===== src/rtl/spi_pkg.sv =====
// Shared definitions for the SPI master and the arbiter that fronts it.
package spi_pkg;

  localparam int N_REQ_DEFAULT       = 4;
  localparam int TIMEOUT_CYC_DEFAULT = 96;
  localparam int CLK_DIV             = 4;

  typedef enum logic [1:0] {
    ST_IDLE,
    ST_START,
    ST_WAIT,
    ST_RESP
  } arb_state_t;

  // Index width that stays legal when there is only one item.
  function automatic int idx_width(input int n);
    return (n > 1) ? $clog2(n) : 1;
  endfunction

endpackage


===== src/rtl/spi_rr_pick.sv =====
// Round-robin pick: first requester at or above the pointer, wrapping to 0.
module spi_rr_pick
  import spi_pkg::*;
#(
  parameter int N_REQ = N_REQ_DEFAULT
) (
  input  logic [N_REQ-1:0]              i_req,
  input  logic [idx_width(N_REQ)-1:0]   i_ptr,
  output logic [N_REQ-1:0]              o_onehot,
  output logic [idx_width(N_REQ)-1:0]   o_idx,
  output logic                          o_valid
);

  localparam int PW = idx_width(N_REQ);

  logic [2*N_REQ-1:0] w_dbl;
  logic [N_REQ-1:0]   w_rot;
  logic [PW-1:0]      w_off;
  logic [PW:0]        w_sum;

  // Rotating a doubled copy puts the pointer position at bit 0.
  assign w_dbl = {i_req, i_req};
  assign w_rot = N_REQ'(w_dbl >> i_ptr);

  always_comb begin
    o_valid = 1'b0;
    w_off   = '0;
    for (int k = N_REQ - 1; k >= 0; k--) begin
      if (w_rot[k]) begin
        o_valid = 1'b1;
        w_off   = PW'(k);
      end
    end
    w_sum = {1'b0, i_ptr} + {1'b0, w_off};
    if (w_sum >= (PW+1)'(N_REQ)) begin
      w_sum = w_sum - (PW+1)'(N_REQ);
    end
    o_idx    = w_sum[PW-1:0];
    o_onehot = o_valid ? (N_REQ'(1) << o_idx) : '0;
  end

endmodule


===== src/rtl/spi_arbiter.sv =====
// Shares one SPI master among N_REQ requesters: round-robin grant, optional
// burst lock, and a timeout abort when the master never reports done.
module spi_arbiter
  import spi_pkg::*;
#(
  parameter int N_REQ       = N_REQ_DEFAULT,
  parameter int TIMEOUT_CYC = TIMEOUT_CYC_DEFAULT
) (
  input  logic                   clk,
  input  logic                   rst_n,
  input  logic [N_REQ-1:0]       req,
  input  logic [N_REQ-1:0][7:0]  wdata,
  input  logic [N_REQ-1:0]       lock,
  output logic [N_REQ-1:0]       gnt,
  output logic [7:0]             rdata,
  output logic [N_REQ-1:0]       rvalid,
  output logic [N_REQ-1:0]       err,
  output logic                   m_start,
  output logic [7:0]             m_tx_data,
  input  logic [7:0]             m_rx_data,
  input  logic                   m_busy,
  input  logic                   m_done
);

  localparam int PW = idx_width(N_REQ);
  localparam int CW = idx_width(TIMEOUT_CYC);

  arb_state_t       r_state, w_state_next;
  logic [PW-1:0]    r_ptr, w_ptr_next;
  logic [PW-1:0]    r_idx, w_idx_next;
  logic [7:0]       r_wdata, w_wdata_next;
  logic [7:0]       r_rdata, w_rdata_next;
  logic [CW-1:0]    r_cnt, w_cnt_next;
  logic [N_REQ-1:0] r_gnt, w_gnt_next;

  logic [N_REQ-1:0] w_pick_onehot;
  logic [PW-1:0]    w_pick_idx;
  logic             w_pick_valid;

  spi_rr_pick #(
    .N_REQ (N_REQ)
  ) u_pick (
    .i_req    (req),
    .i_ptr    (r_ptr),
    .o_onehot (w_pick_onehot),
    .o_idx    (w_pick_idx),
    .o_valid  (w_pick_valid)
  );

  function automatic logic [PW-1:0] f_next_idx(input logic [PW-1:0] idx);
    return (idx == PW'(N_REQ - 1)) ? '0 : idx + PW'(1);
  endfunction

  always_ff @(posedge clk) begin
    if (!rst_n) begin
      r_state <= ST_IDLE;
      r_ptr   <= '0;
      r_idx   <= '0;
      r_wdata <= '0;
      r_rdata <= '0;
      r_cnt   <= '0;
      r_gnt   <= '0;
    end else begin
      r_state <= w_state_next;
      r_ptr   <= w_ptr_next;
      r_idx   <= w_idx_next;
      r_wdata <= w_wdata_next;
      r_rdata <= w_rdata_next;
      r_cnt   <= w_cnt_next;
      r_gnt   <= w_gnt_next;
    end
  end

  always_comb begin
    w_state_next = r_state;
    w_ptr_next   = r_ptr;
    w_idx_next   = r_idx;
    w_wdata_next = r_wdata;
    w_rdata_next = r_rdata;
    w_cnt_next   = r_cnt;
    w_gnt_next   = r_gnt;
    m_start      = 1'b0;
    m_tx_data    = '0;
    rvalid       = '0;
    err          = '0;

    case (r_state)
      ST_IDLE: begin
        // A busy master blocks arbitration entirely.
        if (w_pick_valid && !m_busy) begin
          w_idx_next   = w_pick_idx;
          w_wdata_next = wdata[w_pick_idx];
          w_gnt_next   = w_pick_onehot;
          w_state_next = ST_START;
        end
      end

      ST_START: begin
        m_start      = 1'b1;
        m_tx_data    = r_wdata;
        w_cnt_next   = '0;
        w_state_next = ST_WAIT;
      end

      ST_WAIT: begin
        m_tx_data  = r_wdata;
        w_cnt_next = r_cnt + CW'(1);
        // Done is tested first so it beats a timeout landing on the same cycle.
        if (m_done) begin
          w_rdata_next = m_rx_data;
          w_state_next = ST_RESP;
        end else if (r_cnt == CW'(TIMEOUT_CYC - 1)) begin
          err          = r_gnt;
          w_gnt_next   = '0;
          w_ptr_next   = f_next_idx(r_idx);
          w_state_next = ST_IDLE;
        end
      end

      ST_RESP: begin
        rvalid       = r_gnt;
        w_gnt_next   = '0;
        w_ptr_next   = lock[r_idx] ? r_idx : f_next_idx(r_idx);
        w_state_next = ST_IDLE;
      end

      default: begin
        w_state_next = ST_IDLE;
      end
    endcase
  end

  assign gnt   = r_gnt;
  assign rdata = r_rdata;

endmodule


===== config.mk =====
export PLATFORM = ihp-sg13g2
export DESIGN_NAME = spi_arbiter
export DESIGN_NICKNAME = d
export VERILOG_FILES = /design/src/rtl/spi_pkg.sv /design/src/rtl/spi_rr_pick.sv /design/src/rtl/spi_arbiter.sv
export SDC_FILE = /design/constraint.sdc
export NUM_CORES = 1
export LEC_CHECK = 0
export BUFFER_PORTS_ARGS = -buffer_cell sg13g2_buf_2
export CAP_MARGIN = 20
export CORE_MARGIN = 20
export CORE_UTILIZATION = 57
export DETAILED_ROUTE_END_ITERATION = 6
export PLACE_DENSITY_LB_ADDON = 0.05
export RECOVER_POWER = 100
export SLEW_MARGIN = 5
export SYNTH_ARGS = -nofsm -noshare
export SYNTH_HDL_FRONTEND = slang
export SYNTH_SLANG_ARGS = --single-unit

===== constraint.sdc =====
create_clock -name clk -period 2.3 [get_ports clk]
set_input_delay 0.115 -clock clk [delete_from_list [all_inputs] [get_ports clk]]
set_output_delay 0.115 -clock clk [all_outputs]
set_load 0.03 [all_outputs]

# After elaboration in Yosys (flattened, before gate mapping)
# Cells that the tools add are included.
# W data, S select, Z words.
word_totals:
  in_bits: 52
  regBits: 33
classes:
  magnitude_cmp: 3
  mux: 34
  n_shift: 2
  addsub: 4
  n_reduce_logical: 12
  eq_ne: 9
op_table:
  columns: ["op", "count"]
  rows:
  - ["$mux W4", 8]
  - ["$mux W2", 12]
  - ["$bmux W8 S2", 1]
  - ["$mux W8", 2]
  - ["$pmux W7 S2", 1]
  - ["$pmux W4 S3", 1]
  - ["$pmux W2 S4", 1]
  - ["$shr A8 B2 Y4", 1]
  - ["$add A7 B1 Y7 const B", 1]
  - ["$eq A7 B7 Y1 const B", 1]
  - ["$eq A2 B2 Y1 const B", 3]
  - ["$lt A2 B3 Y1 const B", 2]
  - ["$mux W1", 6]
  - ["$ne A2 B2 Y1 const B", 3]
  - ["$reduce_and A2 Y1", 3]
  - ["$pmux W2 S2", 1]
  - ["$reduce_and A4 Y1", 1]
  - ["$reduce_bool A2 Y1", 2]
  - ["$shl A1 B2 Y4 const A", 1]
  - ["$add A2 B2 Y3", 1]
  - ["$ge A3 B3 Y1 const B", 1]
  - ["$ne A3 B3 Y1 const B", 1]
  - ["$reduce_and A3 Y1", 1]
  - ["$reduce_bool A3 Y1", 1]
  - ["8 further kinds", 8]

# Longest topological paths before layout
# Gate-level depths: netlist of the first run.
logic_depth:
  word_depth: 12
  ltp_mapped: 8

# By module
# Synthesis of the first run repeated with hierarchy kept, for this count alone.
hier_totals:
  cells_unflattened: 238
  hier_area_um2: 3958.9
by_module_without_submodules:
  columns: ["mod", "area_per_inst_um2", "instances", "cells_each"]
  rows:
  - ["spi_arbiter", 3619.7, 1, 201]
  - ["spi_rr_pick", 339.3, 1, 37]

# Worst setup path before layout of the first run
# No wires, ideal clock.
synth_timing:
  kind: "reg-to-output"
  from: "register r_cnt[0]"
  to: "output port err[0]"
  path_buffers: 1
  path_stages_with_launch: 7
  setup_slack_ns: 1.275
  arrival_time_ns: 0.910
  cell_sequence: "dfrbpq_1 buf_8 nand3_1 nor2_2 nand2_1 nor4_2 and2_1"
synth_via:
  elab_chain_len: 4
synth_rtl:
  columns: ["element", "line_no", "rtl"]
  rows:
  - ["start: declaration", "spi_arbiter.sv:33", "logic [CW-1:0] r_cnt, w_cnt_next;"]
  - ["start signal: assignment", "spi_arbiter.sv:69", "r_cnt <= w_cnt_next;"]
  - ["$eq A7 B7 Y1", "spi_arbiter.sv:112", "end else if (r_cnt == CW'(TIMEOUT_CYC - 1)) begin"]
  - ["$mux W4", "spi_arbiter.sv:112", null]
  - ["$mux W4", "spi_arbiter.sv:109", "if (m_done) begin"]
  - ["$mux W4", "spi_arbiter.sv:87", "case (r_state)"]
  - ["end: declaration", "spi_arbiter.sv:17", "output logic [N_REQ-1:0] err,"]
# No other way between the ends.

# Worst setup path in the final report of the first run
layout_timing:
  from: "register r_cnt[0]"
  to: "output port err[3]"
# Same word-level chain as after synthesis.

==> results.py, run 1 <==
metrics = {
    "status": {
        "status": "finished, final reports clean",
    },
    "setup_path": {
        "cp.required_ns": 2.18,
        "crit_path_start": "r_cnt[0]$_SDFFE_PN0P_",
        "cp-endpoint": "err[3]",
        "start_kind": "flop",
        "worstSetupPathType": "reg2out",
        "worst-path-buf-inv": 1,
        "worstSetupPathDepth": 6,
        "cpPeakStageDelay_ns": 0.42,
        "reg2reg_from": "r_state[0]$_SDFFE_PN0P_",
        "endpoint_kind": "primary output",
        "crit_family": "simple AND/OR/NAND/NOR gates",
        "r2r_end": "rdata[3]$_SDFFE_PN0P_",
        "slowest_stage": "nor4_1",
        "worstPathMaxFanout": 8,
        "cp_cell_sequence": "nand3_1 > nor2_1 > nand2_1 > nor4_1 > and2_1 > buf_1",
        "worstPathArrival_ns": 1.69,
        "r2r.worst_path.cells": 7,
        "rrSetupSlack_ns": 0.79,
    },
    "timing": {
        "hold_ws_ns": 0.0621,
        "fin_ws_ns": 0.496,
        "finClkSkew_ns": 0.00589,
        "drv_fanout": 0,
        "finalCritPeriodShare": 0.785,
        "max-slew-margin-rel": 0.816,
        "rsz0062_at_grt": "no",
        "finalHoldViolCount": 0,
        "period_needed_ns": 1.80,
        "tns_ns": 0,
        "tightest_slew_ns": 0.462,
        "fmax_ghz": 0.554,
        "setup_viol": 0,
        "drv_slew": 0,
    },
    "clocking": {
        "clk_latency_ns": 0.22,
        "clk_pin_slew_ns": 0.04,
        "cts_root_buf": "buf_4",
        "cts_setup_buffers": 0,
        "numCtsBuffers": 9,
        "htree_levels": 3,
        "tritoncts": "built",
        "cts-resized-gates": 0,
        "hold_buffers": 0,
        "clockBufferDepth": 2,
        "cts.sinks": 33,
    },
    "place": {
        "io_buffers": 80,
        "place_inst": 415,
        "dp_slack_ns": 0.947,
        "place.gp.congestion": 0.570,
        "dp_hpwl_um": 7790,
        "placed_area_um2": 5040,
    },
    "die": {
        "io_pins": 81,
        "die_h_um": 126,
        "coreArea_um2": 6780,
        "core.rowCount": 21,
        "taps": 0,
        "die_x_um": 126,
        "dieArea_um2": 15800,
        "initial_utilization": 0.619,
    },
    "global_routing": {
        "grt_use_metal3": 0.129,
        "grt_pass1_wl_um": 15100,
        "antenna_found_initial": 0,
        "grt_pass1_vias": 2422,
        "gr-total-overflow": 0,
        "grt_max_degree": 9,
        "top_usage_layer": "Metal2",
        "metal2_usage": 0.223,
        "use_metal4": 0.00597,
        "groute.usage.overall": 0.0863,
    },
    "logic_synthesis": {
        "ys_warn_count": 1,
        "synth_seq_cells": 33,
        "avgSynthCellArea_um2": 13.9,
        "synth_area_um2": 4190,
        "synth_top_area_share": 0.385,
        "ys_types": 31,
        "synthTopCellsByArea": "dfrbpq_1, a21oi_1, o21ai_1, and2_1, nor2b_1",
        "ys_seq_area_frac": 0.385,
        "syn_inst": 301,
        "yosysTopAreaCell": "dfrbpq_1",
    },
    "detailed_routing": {
        "dr.pass1.iters": 4,
        "via_per_inst": 5.59,
        "ant_nets": 0,
        "wl_per_cell_um": 22.8,
        "dr.first_iter.drc_count": 78,
        "totalWireLength_um": 9850,
        "drc": 0,
        "vias": 2411,
    },
    "pwr": {
        "ir_drop_mv": 2.18,
        "totalPowerFinal_mw": 1.33,
        "p_leak_nw": 125,
        "power.density_nw_per_um2": 261,
    },
    "finish": {
        "fin_nets": 478,
        "final_cell_mix": "buf_1, buf_2, a21oi_1",
        "area_growth_syn_to_layout_pct": 21.2,
        "layout_commonest_cell": "buf_1",
        "regArea_um2": 1620,
        "fillers": 356,
        "post-route-util": 0.749,
        "drive_gt1_frac": 0.146,
        "stdcell_count": 431,
        "final_cell_area_um2": 5080,
        "insertedDiodeCount": 0,
        "multi_input_area_um2": 2120,
    },
    "min_path": {
        "hp-class": "in2reg",
    },
    "flow_run": {
        "maxCapViolations": 0,
    },
}
cells in the mapped netlist, drive strengths merged:
cell type / n
a21oi: 44
dfrbpq: 33
o21ai: 32
buf: 25
nand2: 24
and2: 21
nor2: 20
nor2b: 19
nor3: 18
a22oi: 14
inv: 12
nand3: 8
nand2b: 7
a21o: 5
or2: 4
nand3b: 3
nand4: 3
mux2: 2
nor4: 2
xor2: 2
a221oi: 1
or3: 1
tiehi: 1
area by class of cell:
type | count | share of cell area
Clock buffer | 9 | 0.0257
Inverter | 12 | 0.0129
Tie cell | 33 | 0.0471
Multi-Input combinational cell | 230 | 0.417
Timing Repair Buffer | 107 | 0.171
Clock inverter | 7 | 0.00750
Sequential cell | 33 | 0.318
cell families (layout without fill, tap and decap cells):
family,count (synthesis),in the layout,synth area share
compound gates,96,96,0.220
xor+xnor,2,2,0.00692
buf+inv,37,135,0.0887
simple gates,130,130,0.288
mux,2,2,0.00865
flops,33,33,0.385
other cells,1,33,0.00173
registers in the layout (all words and copies together), names as in the netlist:
name / count
r_idx: 2
rdata: 8
r_cnt: 7
r_wdata: 8
r_state: 2
r_ptr: 2
gnt: 4
routing by layer:
layer,share of wire,wire (um),vias to the layer above
Metal1,-,-,1281
Metal2,0.52,5100,1057
Metal4,0.046,450,0
Metal3,0.44,4290,73
Metal5,0,0,-
power breakdown:
part           switching [mW]  total [mW]  internal (mW)
clock network           0.147       0.299          0.152
logic                   0.118       0.195         0.0768
registers              0.0180       0.832          0.814
total                   0.283        1.33           1.04
worst register-to-register path, delay by kind of cell, from the launching register on:
| kind | cells | stage delay [ns] |
|---|---|---|
| flops | 1 | 0.24 |
| simple gates | 2 | 0.39 |
| buf+inv | 4 | 0.66 |
| compound gates | 1 | 0.09 |
how the worst min path moves through the flow:
| stage | start | endpoint | cells past startpoint |
|---|---|---|---|
| after floorplan | m_rx_data[0] | rdata[0]$_SDFFE_PN0P_ | 2 |
| after global placement | m_rx_data[2] | rdata[2]$_SDFFE_PN0P_ | 3 |
| after detailed placement | m_rx_data[7] | rdata[7]$_SDFFE_PN0P_ | 3 |
| after CTS | m_rx_data[6] | rdata[6]$_SDFFE_PN0P_ | 3 |
| final | rst_n | r_idx[1]$_SDFFE_PN0P_ | 2 |
| after global routing | m_rx_data[4] | rdata[4]$_SDFFE_PN0P_ | 3 |
No activity file was read; power rests on OpenSTA's default activity.
==> run 2, diff against run 1 <==
ABC_AREA = 1   (was unset)
CORE_UTILIZATION = 47   (was 57)
clock period = 1.66 ns   (was 2.3 ns; I/O delays follow)
==> results.py, run 2 <==
metrics = {
    "pwr": {
        "p_leak_nw": 192,
        "p_switching_mw": 1.10,
        "sw_frac_of_total": 0.360,
        "ir_drop_mv": 5.43,
        "p_int_mw": 1.96,
        "clkPwrFrac": 0.136,
        "combPwrFrac": 0.410,
        "power.density_nw_per_um2": 607,
        "p_seq_frac": 0.454,
    },
    "clocking": {
        "hold_buffers": 0,
        "cts.sinks": 33,
        "cts_root_buf": "buf_4",
        "htree_levels": 3,
        "clk_latency_ns": 0.22,
        "tritoncts": "built",
        "clk_pin_slew_ns": 0.04,
        "numCtsBuffers": 9,
        "clockBufferDepth": 2,
    },
    "detailed_routing": {
        "routed-wl-metal4_um": 81,
        "wl_per_cell_um": 19.9,
        "drc": 0,
        "wl_metal3_um": 3970,
        "via_per_inst": 4.99,
        "dr.first_iter.drc_count": 87,
        "ant_nets": 0,
        "totalWireLength_um": 8920,
        "wl_metal2_um": 4870,
        "dr.pass1.iters": 4,
        "vias": 2235,
    },
    "timing": {
        "drv_fanout": 0,
        "finClkSkew_ns": 0.00459,
        "max-slew-margin-rel": 0.880,
        "period_needed_ns": 1.47,
        "tns_ns": 0,
        "hold_ws_ns": 0.0643,
        "tightest_slew_ns": 0.300,
        "finalHoldViolCount": 0,
        "fmax_ghz": 0.681,
        "rsz0062_at_grt": "no",
        "setup_viol": 0,
        "finalCritPeriodShare": 0.884,
        "drv_slew": 0,
    },
    "place": {
        "io_buffers": 80,
        "placed_area_um2": 4900,
        "dp_hpwl_um": 7420,
        "place.gp.congestion": 0.541,
    },
    "status": {
        "status": "finished, final reports clean",
    },
    "die": {
        "coreArea_um2": 7890,
        "initial_utilization": 0.496,
        "die_h_um": 131,
        "core.rowCount": 23,
        "die_x_um": 131,
        "dieArea_um2": 17200,
        "taps": 0,
        "io_pins": 81,
    },
    "logic_synthesis": {
        "yosysTopAreaCell": "dfrbpq_1",
        "syn_inst": 304,
        "synth_common_cells": "nand2_1, nand3_1, dfrbpq_1, inv_1, nor2_1",
        "avgSynthCellArea_um2": 12.9,
        "ys_types": 28,
        "synth_area_um2": 3910,
        "synthTopCellsByArea": "dfrbpq_1, nand2_1, nand3_1, a21oi_1, nor2_1",
        "ys_warn_count": 1,
        "ys_seq_area_frac": 0.413,
        "synth_top_area_share": 0.413,
        "synth_seq_cells": 33,
        "ys.flop_type": "dfrbpq_1",
        "yosysMostFrequentCell": "nand2_1",
    },
    "setup_path": {
        "worstSetupPathType": "reg2reg",
        "cp.required_ns": 1.77,
        "start_kind": "flop",
        "worstPathArrival_ns": 1.58,
        "endpoint_kind": "flop",
        "worstPathMaxFanout": 8,
    },
    "global_routing": {
        "groute.usage.overall": 0.0733,
        "grt_pass1_wl_um": 14300,
        "grt_pass1_vias": 2314,
        "antenna_found_initial": 0,
        "grt_max_degree": 9,
        "gr-total-overflow": 0,
    },
    "finish": {
        "final_cell_mix": "nand2_1, buf_2, buf_1",
        "fin_nets": 495,
        "drive_gt1_frac": 0.179,
        "fillers": 473,
        "final_cell_area_um2": 5030,
        "insertedDiodeCount": 0,
        "layout_commonest_cell": "nand2_1",
        "regArea_um2": 1620,
        "multi_input_area_um2": 1950,
        "area_growth_syn_to_layout_pct": 28.7,
    },
    "flow_run": {
        "maxCapViolations": 0,
    },
    "min_path": {
        "hp-class": "in2reg",
    },
}
## run 2: changes by cell type after synthesis, sizes merged, moves of 16 or more
| cell | previous run | this run |
|---|---|---|
| buf | 25 | 8 |
| o21ai | 32 | 16 |
| and2 | 21 | 2 |
| nand2 | 24 | 77 |
| nand3 | 8 | 36 |
| inv | 12 | 36 |
| a21oi | 44 | 27 |
## run 2: critical path, cell delays in order (launching register included)
cell and delay, ns:
dfrbpq_1 0.27, inv_4 0.07, nand3_1 0.05, nand2_1 0.08, nand2_2 0.07, nand2b_1 0.08
nand2b_2 0.06, nor3_2 0.13, buf_1 0.20, buf_1 0.12, nand3_1 0.10, nor2_1 0.07
nor2b_1 0.03
## run 2: worst paths after layout
kind,from,end,slack (ns),cells past startpoint
setup reg to reg,r_ptr[1]$_SDFFE_PN0P_,r_wdata[6]$_SDFFE_PN0P_,0.19,12
hold reg to reg,rdata[7]$_SDFFE_PN0P_,rdata[7]$_SDFFE_PN0P_,0.29,2
setup / recovery,r_ptr[1]$_SDFFE_PN0P_,r_wdata[6]$_SDFFE_PN0P_,0.19,12
hold / removal,m_rx_data[3],rdata[3]$_SDFFE_PN0P_,0.06,3
## run 2: timing repair
| action | CTS | global route |
|---|---|---|
| endpoints found under the setup margin | 0 | 9 |
| endpoints found under the hold margin | 0 | 0 |
| gates resized for setup | 0 | 3 |
| setup buffers | 0 | 3 |
## run 2: per-stage QoR
step,std cells,power [mW],setup slack (ns),util
after floorplan,336,2.32,0.411,-
after global placement,429,2.62,0.157,0.621
after detailed placement,429,2.63,0.125,0.621
after CTS,445,3.05,0.103,0.643
after global routing,448,3.27,0.000862,0.638
final,448,3.05,0.192,0.638
## run 2: per-layer routing
metal	vias to the layer above	track usage	share of wire
Metal1	1260	-	-
Metal3	32	0.116	0.45
Metal4	0	0	0.0091
Metal5	-	0	0
Metal2	943	0.185	0.55
## run 2: cell type report
cell class | instances | share of cell area
Clock inverter | 7 | 0.00757
Clock buffer | 9 | 0.0260
Tie cell | 33 | 0.0476
Sequential cell | 33 | 0.322
Inverter | 36 | 0.0415
Multi-Input combinational cell | 226 | 0.386
Timing Repair Buffer | 104 | 0.169
## run 2: power groups by stage
stage          clock network [mW]  logic [mW]  registers, mW
2_1_floorplan                   0       0.899           1.42
3_3_place_gp                    0        1.22           1.40
3_5_place_dp                    0        1.23           1.40
4_1_cts                     0.427        1.24           1.39
5_1_grt                     0.460        1.41           1.40
6_report                    0.416        1.25           1.39
## run 2: kinds of logic after synthesis
logic type | after synthesis | synth area share
compound gates | 45 | 0.105
xor+xnor | 2 | 0.00742
buf+inv | 44 | 0.0849
flops | 33 | 0.413
mux | 1 | 0.00464
other cells | 1 | 0.00186
simple gates | 178 | 0.383
==> run 3, diff against run 2 <==
MAX_ROUTING_LAYER = Metal4   (was unset)
==> results.py, run 3 (synthesis gave the netlist of run 2 again) <==
metrics = {
    "status": {
        "status": "finished, final reports clean",
    },
    "finish": {
        "fin_nets": 495,
        "multi_input_area_um2": 1950,
        "final_cell_mix": "nand2_1, buf_2, buf_1",
        "insertedDiodeCount": 0,
        "fillers": 473,
        "area_growth_syn_to_layout_pct": 28.7,
        "regArea_um2": 1620,
        "drive_gt1_frac": 0.179,
        "layout_commonest_cell": "nand2_1",
        "stdcell_count": 448,
    },
    "setup_path": {
        "cp_cell_sequence": "inv_1 > nor2_1 > inv_1 > nor4_1 > buf_1",
        "worstPathMaxFanout": 8,
        "endpoint_kind": "primary output",
        "worst-path-buf-inv": 3,
        "cpPeakStageDelay_ns": 0.27,
        "worstSetupPathDepth": 5,
        "reg2reg_from": "r_ptr[1]$_SDFFE_PN0P_",
        "cp-endpoint": "err[2]",
        "start_kind": "flop",
        "crit_family": "buffers and inverters",
        "crit_top_cell": "inv_1",
        "crit_path_start": "r_state[1]$_SDFFE_PN0P_",
        "worstSetupPathType": "reg2out",
        "slowest_stage": "nor2_1",
        "r2r_end": "r_wdata[6]$_SDFFE_PN0P_",
        "worstPathArrival_ns": 1.41,
        "cp.required_ns": 1.58,
        "r2r.worst_path.cells": 12,
        "rrSetupSlack_ns": 0.19,
    },
    "die": {
        "coreArea_um2": 7890,
        "core.rowCount": 23,
        "dieArea_um2": 17200,
        "die_x_um": 131,
        "initial_utilization": 0.496,
        "io_pins": 81,
        "taps": 0,
        "die_h_um": 131,
    },
    "timing": {
        "tns_ns": 0,
        "finalHoldViolCount": 0,
        "rsz0062_at_grt": "no",
        "drv_slew": 0,
        "fmax_ghz": 0.672,
        "max-slew-margin-rel": 0.876,
        "period_needed_ns": 1.49,
        "finClkSkew_ns": 0.00468,
        "finalCritPeriodShare": 0.897,
        "setup_viol": 0,
        "tightest_slew_ns": 0.310,
        "drv_fanout": 0,
    },
    "place": {
        "io_buffers": 80,
        "place_inst": 429,
        "place.gp.congestion": 0.675,
        "dp_hpwl_um": 7420,
    },
    "detailed_routing": {
        "vias": 2230,
        "via_per_inst": 4.98,
        "dr.pass1.iters": 4,
        "totalWireLength_um": 8920,
        "drc": 0,
        "ant_nets": 0,
        "wl_per_cell_um": 19.9,
        "dr.first_iter.drc_count": 88,
    },
    "global_routing": {
        "antenna_found_initial": 0,
        "groute.usage.overall": 0.102,
        "grt_pass1_wl_um": 14300,
        "grt_max_degree": 9,
        "gr-total-overflow": 0,
        "grt_pass1_vias": 2331,
    },
    "clocking": {
        "clk_latency_ns": 0.22,
        "clockBufferDepth": 2,
        "numCtsBuffers": 9,
        "cts_root_buf": "buf_4",
        "tritoncts": "built",
        "cts.sinks": 33,
        "htree_levels": 3,
        "hold_buffers": 0,
        "clk_pin_slew_ns": 0.04,
    },
    "pwr": {
        "power.density_nw_per_um2": 606,
        "p_leak_nw": 192,
        "ir_drop_mv": 5.34,
    },
    "min_path": {
        "hp-class": "in2reg",
    },
    "flow_run": {
        "maxCapViolations": 0,
    },
}
-- run 3: cell counts in the layout (fill, tap and decap cells not counted) --
Identical to the previous run, type by type.
-- run 3: cell type report --
type	count	area share
clock buffers	9	0.0260
repair buffers	104	0.169
flip-flops and latches	33	0.322
tie cells	33	0.0476
inverters	36	0.0415
clock inverters	7	0.00757
multi-input cells	226	0.386
-- run 3: what timing repair did --
| item | in CTS | in global routing |
|---|---|---|
| endpoints found under the setup margin | 0 | 9 |
| gates resized for setup | 0 | 3 |
| setup buffers | 0 | 3 |
| endpoints found under the hold margin | 0 | 0 |
-- run 3: layer usage --
metal / up-vias / track usage / wire length [um]
Metal1: 1260 / - / -
Metal4: 0 / 0 / 126
Metal5: - / - / 0
Metal2: 939 / 0.184 / 4840
Metal3: 31 / 0.117 / 3950
-- run 3: metrics by stage --
stage	hold WS [ns]	cell area, um2	utilization	setup slack (ns)	power [mW]
finish	0.0653	5030	0.638	0.172	3.05
floorplan	0.224	4140	-	0.411	2.32
global route	0.0504	5030	0.638	0.000853	3.27
global placement	0.277	4900	0.621	0.157	2.62
detailed placement	0.279	4900	0.621	0.125	2.63
CTS	0.0577	5070	0.643	0.103	3.05
-- run 3: power by group --
group	switching, mW	internal (mW)	total (mW)
logic	0.811	0.437	1.25
clock network	0.204	0.211	0.415
registers	0.0797	1.31	1.39
total	1.09	1.96	3.05
-- run 3: worst min path at each step --
| stage | end | cells past startpoint | startpoint |
|---|---|---|---|
| final | rdata[3]$_SDFFE_PN0P_ | 3 | m_rx_data[3] |
| after detailed placement | rdata[7]$_SDFFE_PN0P_ | 2 | rdata[7]$_SDFFE_PN0P_ |
| after CTS | rdata[3]$_SDFFE_PN0P_ | 3 | m_rx_data[3] |
| after floorplan | rdata[0]$_SDFFE_PN0P_ | 2 | m_rx_data[0] |
| after global routing | rdata[3]$_SDFFE_PN0P_ | 3 | m_rx_data[3] |
| after global placement | rdata[1]$_SDFFE_PN0P_ | 2 | rdata[1]$_SDFFE_PN0P_ |
-- run 3: tightest hold or removal path, delay by kind of cell --
| kind | cells | cell delay (ns) |
|---|---|---|
| AO/OA/AOI/OAI | 2 | 0.11 |
| buffers and inverters | 1 | 0.06 |
